==> src/rtl/battle_ai_gen.sv <==
// AI opponent for the tug-of-war reaction game: fires one pbl_AI pulse per round,
// timed from DARK entry by difficulty level plus optional LFSR jitter.
module battle_ai_gen #(
  parameter int          CNT_W      = 11,
  parameter int          BASE_DELAY = 1199,
  parameter int          LEVEL_STEP = 256,
  parameter int          JITTER_W   = 8,
  parameter logic [15:0] SEED       = 16'hACE1
) (
  input  logic       clk,
  input  logic       rst,
  input  logic [1:0] state,
  input  logic       enable,
  input  logic [1:0] level,
  input  logic       jitter_en,
  output logic       pbl_AI,
  output logic       jumped,
  output logic       armed,
  output logic [7:0] press_cnt
);

  localparam int TW = CNT_W + 2;
  localparam logic [15:0]          SEED_EFF = (SEED == 16'h0000) ? 16'h0001 : SEED;
  localparam logic signed [TW-1:0] T_MIN    = TW'(1);
  localparam logic signed [TW-1:0] T_MAX    = TW'((1 << CNT_W) - 1);
  localparam logic signed [TW-1:0] BASE_S   = TW'(BASE_DELAY);
  localparam logic signed [TW-1:0] STEP_S   = TW'(LEVEL_STEP);

  typedef enum logic [1:0] {IDLE, ARMED, DONE} fsm_t;

  fsm_t                  fsm, fsm_n;
  logic [1:0]            state_q;
  logic [15:0]           lfsr;
  logic [CNT_W-1:0]      count, count_n;
  logic [CNT_W-1:0]      target, target_n, target_calc;
  logic                  pbl_n, jumped_n;
  logic [7:0]            press_n;
  logic                  round_start;
  logic signed [TW-1:0]  level_s, jitter_s, t_raw;

  assign round_start = (state == 2'b00) && (state_q != 2'b00) && enable;
  assign armed       = (fsm == ARMED);

  // Free-running Galois LFSR; its low bits supply jitter whenever a round starts.
  always_ff @(posedge clk or posedge rst) begin
    if (rst) begin
      lfsr    <= SEED_EFF;
      state_q <= 2'b01;
    end else begin
      lfsr    <= {1'b0, lfsr[15:1]} ^ (lfsr[0] ? 16'hB400 : 16'h0000);
      state_q <= state;
    end
  end

  // Signed headroom lets high levels go below 1 before clamping into the counter range.
  always_comb begin
    level_s  = $signed({{(TW-2){1'b0}}, level});
    jitter_s = '0;
    if (jitter_en) jitter_s = $signed({{(TW-JITTER_W){1'b0}}, lfsr[JITTER_W-1:0]});
    t_raw = BASE_S - level_s * STEP_S + jitter_s;
    if (t_raw < T_MIN)      target_calc = T_MIN[CNT_W-1:0];
    else if (t_raw > T_MAX) target_calc = T_MAX[CNT_W-1:0];
    else                    target_calc = t_raw[CNT_W-1:0];
  end

  always_ff @(posedge clk or posedge rst) begin
    if (rst) begin
      fsm       <= IDLE;
      count     <= '0;
      target    <= '0;
      pbl_AI    <= 1'b0;
      jumped    <= 1'b0;
      press_cnt <= 8'd0;
    end else begin
      fsm       <= fsm_n;
      count     <= count_n;
      target    <= target_n;
      pbl_AI    <= pbl_n;
      jumped    <= jumped_n;
      press_cnt <= press_n;
    end
  end

  // Round start outranks the press check, so a rearm never fires on a stale target.
  always_comb begin
    fsm_n    = fsm;
    count_n  = count;
    target_n = target;
    pbl_n    = 1'b0;
    jumped_n = 1'b0;
    press_n  = press_cnt;
    if (!enable) begin
      fsm_n = IDLE;
    end else if (round_start) begin
      fsm_n    = ARMED;
      count_n  = '0;
      target_n = target_calc;
    end else if (state[0]) begin
      fsm_n = IDLE;
    end else if (fsm == ARMED) begin
      if (count == target) begin
        pbl_n    = 1'b1;
        jumped_n = (state == 2'b00);
        press_n  = (press_cnt == 8'hFF) ? press_cnt : press_cnt + 8'd1;
        fsm_n    = DONE;
      end else begin
        count_n = count + CNT_W'(1);
      end
    end
  end

endmodule

==> config.mk <==
export PLATFORM = asap7
export DESIGN_NAME = battle_ai_gen
export DESIGN_NICKNAME = d
export VERILOG_FILES = /design/src/rtl/battle_ai_gen.sv
export SDC_FILE = /design/constraint.sdc
export NUM_CORES = 1
export LEC_CHECK = 0
export ABC_CLOCK_PERIOD_IN_PS = 430
export CORE_AREA = 1 1 8.2 11.2
export CORNER = WC
export DETAILED_ROUTE_END_ITERATION = 8
export DIE_AREA = 0 0 9.2 12.2
export DONT_BUFFER_PORTS = 1
export PLACE_DENSITY = 0.76
export SETUP_SLACK_MARGIN = 2.0
export SYNTH_ARGS = -nofsm -noshare
export SYNTH_HDL_FRONTEND = slang
export SYNTH_SLANG_ARGS = --single-unit
export TNS_END_PERCENT = 5
==> constraint.sdc <==
# times in ps, capacitances in fF
create_clock -name clk -period 430 [get_ports clk]
set_input_delay 43 -clock clk [delete_from_list [all_inputs] [get_ports clk]]
set_output_delay 43 -clock clk [all_outputs]
set_load 10 [all_outputs]
==> results.toml, run 1 <==
[placed_design]
dp_hpwl_um = 519.5
gp_congestion = 0.5466
port_buffers = 0
pre_cts_ws_ps = -10.40

[routing]
wl_m2_um = 223
avgRoutedWirePerCell_um = 1.598
dr.pass1.iters = 2
drt_iter0_drc = 50
routed_wl_um = 727
wl_m4_um = 62
drcViolationCount = 0
routed_via_density = 6.035
m3RoutedLength_um = 414
postRouteAntennaNets = 0
num_vias = 2746

[clock_network]
cts-htree-levels = 2
cts_tree = "done"
clock_latency_ps = 92
path_clk_slew_ps = 77
clockBufferDepth = 2
cts_buffers = 5
cts.sinks = 52
root_buffer = "BUFx2"

[setup_path]
r2r_slack_ps = -12
startpoint = "count[1]"
worstRegToRegCells = 6
crit_type = "flop to flop"
crit_path_end = "count[10]"
crit_required_ps = 496
path_max_fanout = 4
end_kind = "flop"
worstSetupStartpointType = "flop"
r2r-start = "count[1]"
worstPathArrival_ps = 508
r2r-end = "count[10]"

[final_layout]
area_growth_pct = 25.39
drive_gt1_share_pct = 35.43
multi_input_area_um2 = 16.69
utilization_pct = 69.68
antennaDiodeCount = 0
ff_latch_area_um2 = 19.71
fillCellCount = 347
fin_nets = 389

[sta]
min_period_ps = 442.0
setup_viol = 5
fmax_mhz = 2263
maxSlewViolCount = 0
tns_ps = -29.64
hold_violations = 0
skew_ps = 12.13
setup_ws_ps = -11.95
fin_crit_sh_pct = 102.8
slew_headroom_pct = 39.68
tightest_slew_ps = 193.0
rsz0062_at_grt = "yes"

[die]
die_y_um = 12.20
start_util_pct = 55.57
dieArea_um2 = 112.2
die_w_um = 9.200
coreArea_um2 = 71.21
placementRows = 37
ios = 19

[logic_synthesis]
ys_ff_latch = 52
synth_adder_area_share_pct = 0.5158
synth-simple-area-share_pct = 16.47
synthXorXnorAreaFrac_pct = 9.064
synth_area_um2 = 39.57
synth_area_leader_cell = "DFFASRHQNx1"
yosysSeqAreaShare_pct = 49.82
synth_compound_area_share_pct = 15.77
yosys.area.top_type_share_pct = 49.82
syn-mean-instance-area_um2 = 0.1534
synth_cell_types = 31
yosys_warnings = 1
synth_comb_area_leader = "simple AND/OR/NAND/NOR gates"
synth_cells = 258
synth.area.top_cells = "DFFASRHQNx1, XOR2x2, INVx1"

[grt]
grt_usage_pct = 8.430
grt_overflow_total = 0
grt_pass1_vias = 2590
grt_start_max_net_pins = 30
grt_pass1_wl_mm = 1.189

[power]
max-vdd-ir-drop_mv = 1.516
cellPowerDensity_nw_per_um2 = 3407
p_leak_uw = 0.5198

[hold_path]
hold_path_class = "input port to flop"

[status]
violations = "setup timing"
outcome = "finished, violations left"

[flow_run]
drv_cap = 0
## cells by family (layout without fill, tap and decap cells)
family	after synthesis	count (layout)
other	1	52
xor gates and xnor gates	22	22
DFF	52	52
buffers and inverters	61	133
AOI/OAI and AO/OA	54	54
and+or+nand+nor	67	67
adders and majority gates	1	1
## worst max-delay path, stage by stage (launching register included)
cell and delay [ps]:
DFFASRHQNx1 118, BUFx3 42, OR3x1 48, OR5x1 82, INVx1 27, AND5x1 60
AO32x1 39
## worst min path at each step
| stage | cells past startpoint | slack, ps | startpoint | endpoint |
|---|---|---|---|---|
| 2_1_floorplan | 0 | 24 | state[0] | state_q[0] |
| 3_3_place_gp | 0 | 24 | state[1] | state_q[1] |
| 3_5_place_dp | 0 | 24 | state[1] | state_q[1] |
| 4_1_cts | 3 | 0.04 | state[1] | fsm[1] |
| 5_1_grt | 3 | 0.2 | enable | fsm[0] |
| 6_report | 3 | 11 | enable | fsm[0] |
## synthesized netlist by cell type (all sizes together)
cell type,number
AND4,3
AND5,3
XOR2,15
AND3,9
DFFASRHQN,52
OA21,8
AO32,4
OR2,4
OAI21,3
NOR2,13
TIEHI,1
AND2,3
OR4,8
AOI21,10
OR5,4
OR3,13
AOI211,3
OA31,2
INV,46
OA22,3
NAND2,3
XNOR2,7
NOR3,4
AO21,14
BUF,15
OA211,7
FA,1
## flip-flops by register name (all words and copies together), names as in the netlist
| name | count |
|---|---|
| count | 11 |
| fsm | 2 |
| jumped | 1 |
| lfsr | 16 |
| press_cnt | 8 |
| state_q | 2 |
| pbl_AI | 1 |
| target | 11 |
## routing by layer
layer	part of all wire [%]	global-route usage (%)	vias up
M7	0	0	-
M6	0	0	0
M5	3.6	3.249	0
M4	8.5	1.935	28
M3	57	19.74	178
M2	31	15.87	1502
M1	-	-	1038
## where the power goes
group	total (uW)	switching, uW	internal (uW)
combinational	36.6	19.4	16.7
clock	50.6	37.4	13.1
sequential	81.9	4.03	77.8
## metrics by stage
stage | hold WS (ps) | total power (uW) | instances | instance area, um2
global placement | 24.30 | 116.0 | 418 | 46.64
finish | 11.27 | 169.0 | 455 | 49.62
detailed placement | 24.30 | 116.4 | 418 | 46.64
CTS | 0.03574 | 169.1 | 451 | 49.27
floorplan | 24.14 | 109.9 | 309 | 41.80
global route | 0.1866 | 176.0 | 455 | 49.62
## repair_timing
item / CTS / global route
hold buffers: 19 / 3
cloned: 1 / 0
pin swaps: 8 / 17
endpoints found under the hold margin: 41 / 3
setup endpoints to repair: 20 / 22
resized for setup: 3 / 4
setup buffers: 5 / 1
## layout make-up
class                      count  area share, %
tie                           52          4.584
inverter                      46          4.085
timing repair buffer          79          12.31
sequential                    52          39.73
clock buffer                   5         0.7346
multi-input combinational    144          33.65
clock inverter                 3         0.5583
tap                           74          4.349
## cell usage in the layout (no fill, tap or decap), types with 7 or more instances in the layout
| cell | count |
|---|---|
| OR3x1 | 12 |
| TIEHIx1 | 52 |
| AOI21x1 | 10 |
| NOR2x1 | 13 |
| INVx1 | 45 |
| OR4x1 | 8 |
| AND3x1 | 9 |
| OA211x2 | 7 |
| AO21x1 | 14 |
| BUFx2 | 72 |
| DFFASRHQNx1 | 52 |
| OA21x2 | 8 |
| BUFx3 | 8 |
| XOR2x2 | 14 |
Note: power is estimated with default switching activity, not from simulation.
==> run 2: changes to the inputs <==
- ABC_AREA: default -> 1
- CORE_AREA: 1 1 8.2 11.2 -> 1 1 8.5 11.7
- DIE_AREA: 0 0 9.2 12.2 -> 0 0 9.5 12.7
- PLACE_DENSITY: 0.76 -> 0.77
- SLEW_MARGIN: default -> 20
==> run 2 against run 1 <==
Effect of this change:
- clock power up 5.3%
- critical path depth up 3
- register-to-register slack about the same
- clock-buffer cell count unchanged
- critical path type unchanged
- cell count up 2.2%
- die area up 7.5%
- the flow still finishes with violations (setup timing)
- sequential cell count unchanged
- fmax down 0.32%
- power up 16%
- critical endpoint is now target[9]
- sequential share of layout area down 2.1 points
- first-iteration DRC count down 14%
- combinational power up 53%
==> results.toml, run 2 <==
[routing]
wl_m4_um = 35
num_vias = 2614
routed_via_density = 5.622
m3RoutedLength_um = 400
wl_m2_um = 243
dr.pass1.iters = 4
avgRoutedWirePerCell_um = 1.503
postRouteAntennaNets = 0
routed_wl_um = 699
drcViolationCount = 0
drt_iter0_drc = 43

[final_layout]
reg_top3 = "lfsr: 16 flops, count: 11 flops, target: 11 flops"
layout.cells.most_common = "BUFx2"
drive_gt1_share_pct = 31.01
area_growth_pct = 19.85
top_register = "lfsr"
largest_reg_flops = 16
fin_nets = 395
layout_common_cells = "BUFx2, DFFASRHQNx1, TIEHIx1"
antennaDiodeCount = 0

[logic_synthesis]
yosysSeqAreaShare_pct = 45.11
synth_area_um2 = 43.70
synth.area.top_cells = "DFFASRHQNx1, OAI21x1, INVx1"
synth_cell_types = 32
synth_area_leader_cell = "DFFASRHQNx1"
ys_ff_latch = 52
syn-mean-instance-area_um2 = 0.1544
synth_common_cells = "DFFASRHQNx1, INVx1, OAI21x1, NOR2x1, NAND2x2"
synth_cells = 283
yosys_warnings = 1
async_flop_share_pct = 100.0
synthFlopType = "DFFASRHQNx1"
yosys.area.top_type_share_pct = 45.11
synth.most_common_cell = "DFFASRHQNx1"

[sta]
fmax_mhz = 2255
skew_ps = 10.58
hold_slack_ps = 10.72
hold_violations = 0
setup_ws_ps = -13.38
tightest_slew_ps = 187.4
fin_crit_sh_pct = 103.1
rsz0062_at_grt = "yes"
maxSlewViolCount = 0
setup_viol = 11
min_period_ps = 443.4
slew_headroom_pct = 41.45

[die]
die_y_um = 12.70
start_util_pct = 55.68
coreArea_um2 = 78.47
ios = 19
placementRows = 39
dieArea_um2 = 120.7
die_w_um = 9.500

[clock_network]
cts-htree-levels = 2
cts_buffers = 5
cts_tree = "done"
path_clk_slew_ps = 79
cts_resized = 0
clock_latency_ps = 92
clockBufferDepth = 2
root_buffer = "BUFx2"
cts.sinks = 52

[setup_path]
timing.critical_path.cells = "AO21x1 > OA21x2 > NAND2x2 > NAND2x1 > AND2x2 > NOR2x1 > FAx1 > OR3x1 > OAI21x1"
slowest_stage = "DFFASRHQNx1"
worstPathArrival_ps = 506
worstSetupStartpointType = "flop"
end_kind = "flop"
crit_family = "simple AND/OR/NAND/NOR gates"
crit_type = "flop to flop"
cp_slowest_stage_delay_ps = 111
path_max_fanout = 3
crit_required_ps = 493
crit_buf_inv = 0

[power]
cellPowerDensity_nw_per_um2 = 3756
max-vdd-ir-drop_mv = 1.844
power.total_uw = 196.7
p_leak_uw = 0.5288

[grt]
grt_overflow_total = 0
grt_pass1_wl_mm = 1.184
grt_pass1_vias = 2671
grt_start_max_net_pins = 20
grt_usage_pct = 7.690

[placed_design]
port_buffers = 0
gp_congestion = 0.5553
dp_hpwl_um = 513.6

[status]
violations = "setup timing"
outcome = "finished, violations left"

[hold_path]
hold_path_class = "input port to flop"

[flow_run]
drv_cap = 0
[run 2: cell count changes after synthesis, moves of 5 or more]
cell     change
AND2x2       +9
OAI21x1     +35
XNOR2x1      +5
OA211x2      -7
NAND2x1      +6
NAND3x1     +10
BUFx2       -10
NOR2x2       +5
OR3x1        -5
OR4x1        -8
NAND2x2     +13
INVx2        +6
[run 2: stage by stage]
step           setup TNS (ps)  utilization [%]  cells  instance area [um2]  worst slack (ps)
2_1_floorplan          -32.15                -    334                45.93            -31.46
5_1_grt                -317.7            66.74    465                52.37            -36.14
3_3_place_gp                0            63.29    432                49.66             3.221
4_1_cts                -67.53            66.56    463                52.23            -13.23
3_5_place_dp           -7.877            63.29    432                49.66            -4.630
6_report               -47.39            66.74    465                52.37            -13.38
[run 2: power breakdown]
| part | leakage, uW | switching (uW) | internal [uW] |
|---|---|---|---|
| registers | 0.104 | 7.95 | 79.3 |
| logic | 0.414 | 31.4 | 24.3 |
| clock network | 0.0101 | 39.5 | 13.8 |
| total | 0.529 | 78.9 | 117 |
[run 2: final cells by class]
type                    instances  area, um2
clock inverters                 3     0.5249
repair buffers                 50      3.732
fillers                       412      26.10
inverters                      53      2.537
tie cells                      52      2.274
well taps                      78      2.274
multi-input cells             172      20.95
clock buffers                   5     0.3645
flip-flops and latches         52      19.71
[run 2: worst paths after layout]
path / startpoint / endpoint / slack [ps] / cells past startpoint
min in group asynchronous: rst / state_q[0] / 21 / 4
setup reg to reg: lfsr[0] / target[9] / -13 / 9
setup / recovery: lfsr[0] / target[9] / -13 / 9
hold / removal: level[0] / target[8] / 11 / 4
max in group asynchronous: rst / fsm[1] / 275 / 5
hold reg to reg: lfsr[8] / lfsr[7] / 65 / 1
[run 2: worst register-to-register path, stage delays in order, from the launching register on]
cell and delay (ps):
DFFASRHQNx1 111, AO21x1 43, OA21x2 37, NAND2x2 22, NAND2x1 20, AND2x2 35, NOR2x1 21, FAx1 62
OR3x1 53, OAI21x1 13
[run 2: repair_timing]
item,4_1_cts,5_1_grt
hold buffers,20,2
endpoints found under the hold margin,41,2
setup buffers,3,0
pin swaps,2,1
setup endpoints to repair,19,21
[run 2: logic make-up (layout without fill, tap and decap cells)]
logic type                 count (synthesis)  count (layout)  share of synthesized area (%)
DFF                                       52              52                          45.11
and+or+nand+nor                           86              86                          22.92
adders and majority gates                  1               1                         0.4671
buffers and inverters                     58             111                          6.840
other                                      1              52                         0.1001
AOI/OAI and AO/OA                         63              63                          16.15
xor gates and xnor gates                  22              22                          8.408
[run 2: layer usage]
metal / global-route usage, % / vias to the layer above / part of all wire, %
M7: 0 / - / 0
M1: - / 1021 / -
M2: 15.15 / 1484 / 35
M4: 1.891 / 21 / 5.0
M5: 2.366 / 0 / 2.7
M6: 0 / 0 / 0
M3: 17.74 / 88 / 57
==> run 3: changes to the inputs <==
- ABC_CLOCK_PERIOD_IN_PS: 430 -> 540
- BUFFER_PORTS_ARGS: default -> -buffer_cell BUFx2_ASAP7_75t_R
- CORE_AREA: 1 1 8.5 11.7 -> 1 1 8.3 11.4
- DIE_AREA: 0 0 9.5 12.7 -> 0 0 9.3 12.4
- DONT_BUFFER_PORTS: 1 -> default
- PLACE_DENSITY: 0.77 -> 0.8
- clock period: 430 -> 540 ps (I/O delays scaled with it)
==> run 3 against run 2 <==
Effect of this change:
- the flow now finishes without violations
- critical endpoint unchanged
- sequential share of layout area is 1.0 points higher
- register-to-register slack better by 93 ps
- sequential cell count is the same
- first-iteration DRC count decreased by 9.3%
- cell count down 4.9%
- combinational power is 26% lower
- critical path depth did not move
- die area fell by 4.4%
- via count fell by 4.7%
- worst setup slack gained 93 ps
- clock skew up 2.6 ps
- fmax down 3.6%
==> results.toml, run 3 (synthesis gave the netlist of run 2 again) <==
[status]
outcome = "finished clean"

[final_layout]
largest_reg_flops = 16
top_register = "lfsr"
drive_gt1_share_pct = 27.05
reg_top3 = "lfsr: 16 flops, count: 11 flops, target: 11 flops"
ff_latch_area_um2 = 19.71
layout_common_cells = "DFFASRHQNx1, TIEHIx1, INVx1"
multi_input_area_um2 = 20.95
fin_nets = 374
antennaDiodeCount = 0
area_growth_pct = 16.65
fillCellCount = 377

[routing]
postRouteAntennaNets = 0
dr.pass1.iters = 3
avgRoutedWirePerCell_um = 1.477
m3RoutedLength_um = 383
drcViolationCount = 0
routed_wl_um = 653
drt_iter0_drc = 39
routed.top_layer = "M5"
wl_m4_um = 36
num_vias = 2490
routed_via_density = 5.633
wl_m2_um = 211

[grt]
grt_overflow_total = 0
grt_usage_pct = 7.858
grt_pass1_wl_mm = 1.154
grt_start_max_net_pins = 22
grt_pass1_vias = 2471

[clock_network]
clock_latency_ps = 95
postCtsHoldBufs = 6
cts_resized = 0
cts-htree-levels = 2
clockBufferDepth = 2
root_buffer = "BUFx2"
cts_buffers = 5
cts_setup_buffers = 0
path_clk_slew_ps = 87
cts_tree = "done"
cts.sinks = 52

[hold_path]
hold_path_class = "input port to flop"

[sta]
fmax_mhz = 2173
tightest_slew_ps = 207.3
setup_viol = 0
min_period_ps = 460.1
tns_ps = 0
maxSlewViolCount = 0
hold_violations = 0
hold_slack_ps = 2.744
rsz0062_at_grt = "no"
slew_headroom_pct = 35.23
skew_ps = 13.21
fin_crit_sh_pct = 85.20

[die]
placementRows = 38
die_y_um = 12.40
start_util_pct = 58.86
coreArea_um2 = 74.24
die_w_um = 9.300
dieArea_um2 = 115.3
ios = 19

[setup_path]
startpoint = "lfsr[0]"
path_max_fanout = 4
worstRegToRegCells = 9
worstSetupStartpointType = "flop"
r2r_slack_ps = 80
crit_path_end = "target[9]"
crit_required_ps = 607
crit_type = "flop to flop"
r2r-end = "target[9]"
worstPathArrival_ps = 527
end_kind = "flop"
r2r-start = "lfsr[0]"

[power]
power.total_uw = 155.9
cellPowerDensity_nw_per_um2 = 3059
p_leak_uw = 0.4958
max-vdd-ir-drop_mv = 1.141

[flow_run]
drv_cap = 0

[placed_design]
port_buffers = 18
gp_congestion = 0.5357
dp_hpwl_um = 509.8
==> run 3: cell count changes in the layout (fill, tap and decap cells not counted), sizes merged <==
cell,delta
BUF,-21
CKINVDC,+1
INV,-1
==> run 3: stage by stage <==
stage	std cells	setup WS, ps	util, %	instance area, um2
final	442	79.90	68.66	50.97
after global routing	442	61.32	68.66	50.97
after CTS	441	78.18	68.56	50.90
after detailed placement	427	65.82	66.42	49.31
after global placement	427	72.82	66.42	49.31
after floorplan	334	76.52	-	45.93
==> run 3: worst max-delay path: stages (launching register included) <==
cell and delay [ps]:
DFFASRHQNx1 111, AO21x1 48, OA21x2 38, NAND2x2 27
NAND2x1 22, AND2x2 39, NOR2x1 21, FAx1 59
OR3x1 54, OAI21x1 13
==> run 3: how the worst min path moves through the flow <==
| stage | start | to | slack (ps) | cells past startpoint |
|---|---|---|---|---|
| floorplan | state[0] | state_q[0] | 35 | 0 |
| global placement | state[0] | state_q[0] | 66 | 1 |
| detailed placement | state[0] | state_q[0] | 67 | 1 |
| CTS | state[1] | state_q[1] | 3 | 3 |
| global route | rst | lfsr[12] | 0.3 | 3 |
| finish | level[0] | target[8] | 3 | 4 |
==> run 3: cell type report <==
class / instances / share of cell area (%)
Inverter: 53 / 4.977
Sequential cell: 52 / 38.67
Multi-Input combinational cell: 172 / 41.10
Clock inverter: 3 / 1.545
Tie cell: 52 / 4.462
Clock buffer: 5 / 0.7151
Timing Repair Buffer: 29 / 4.176
Tap cell: 76 / 4.348
==> run 3: where the power goes <==
part           switching [uW]  leakage, uW  internal (uW)  total [uW]
combinational            23.7        0.381           17.3        41.4
sequential               6.65        0.104           63.2        69.9
clock                    32.8       0.0111           11.8        44.6
==> run 3: routing by layer <==
| metal | vias up | track usage, % |
|---|---|---|
| M1 | 975 | - |
| M7 | - | 0 |
| M3 | 90 | 18.35 |
| M4 | 19 | 2.116 |
| M5 | 0 | 2.653 |
| M2 | 1406 | 15.00 |
| M6 | 0 | 0 |
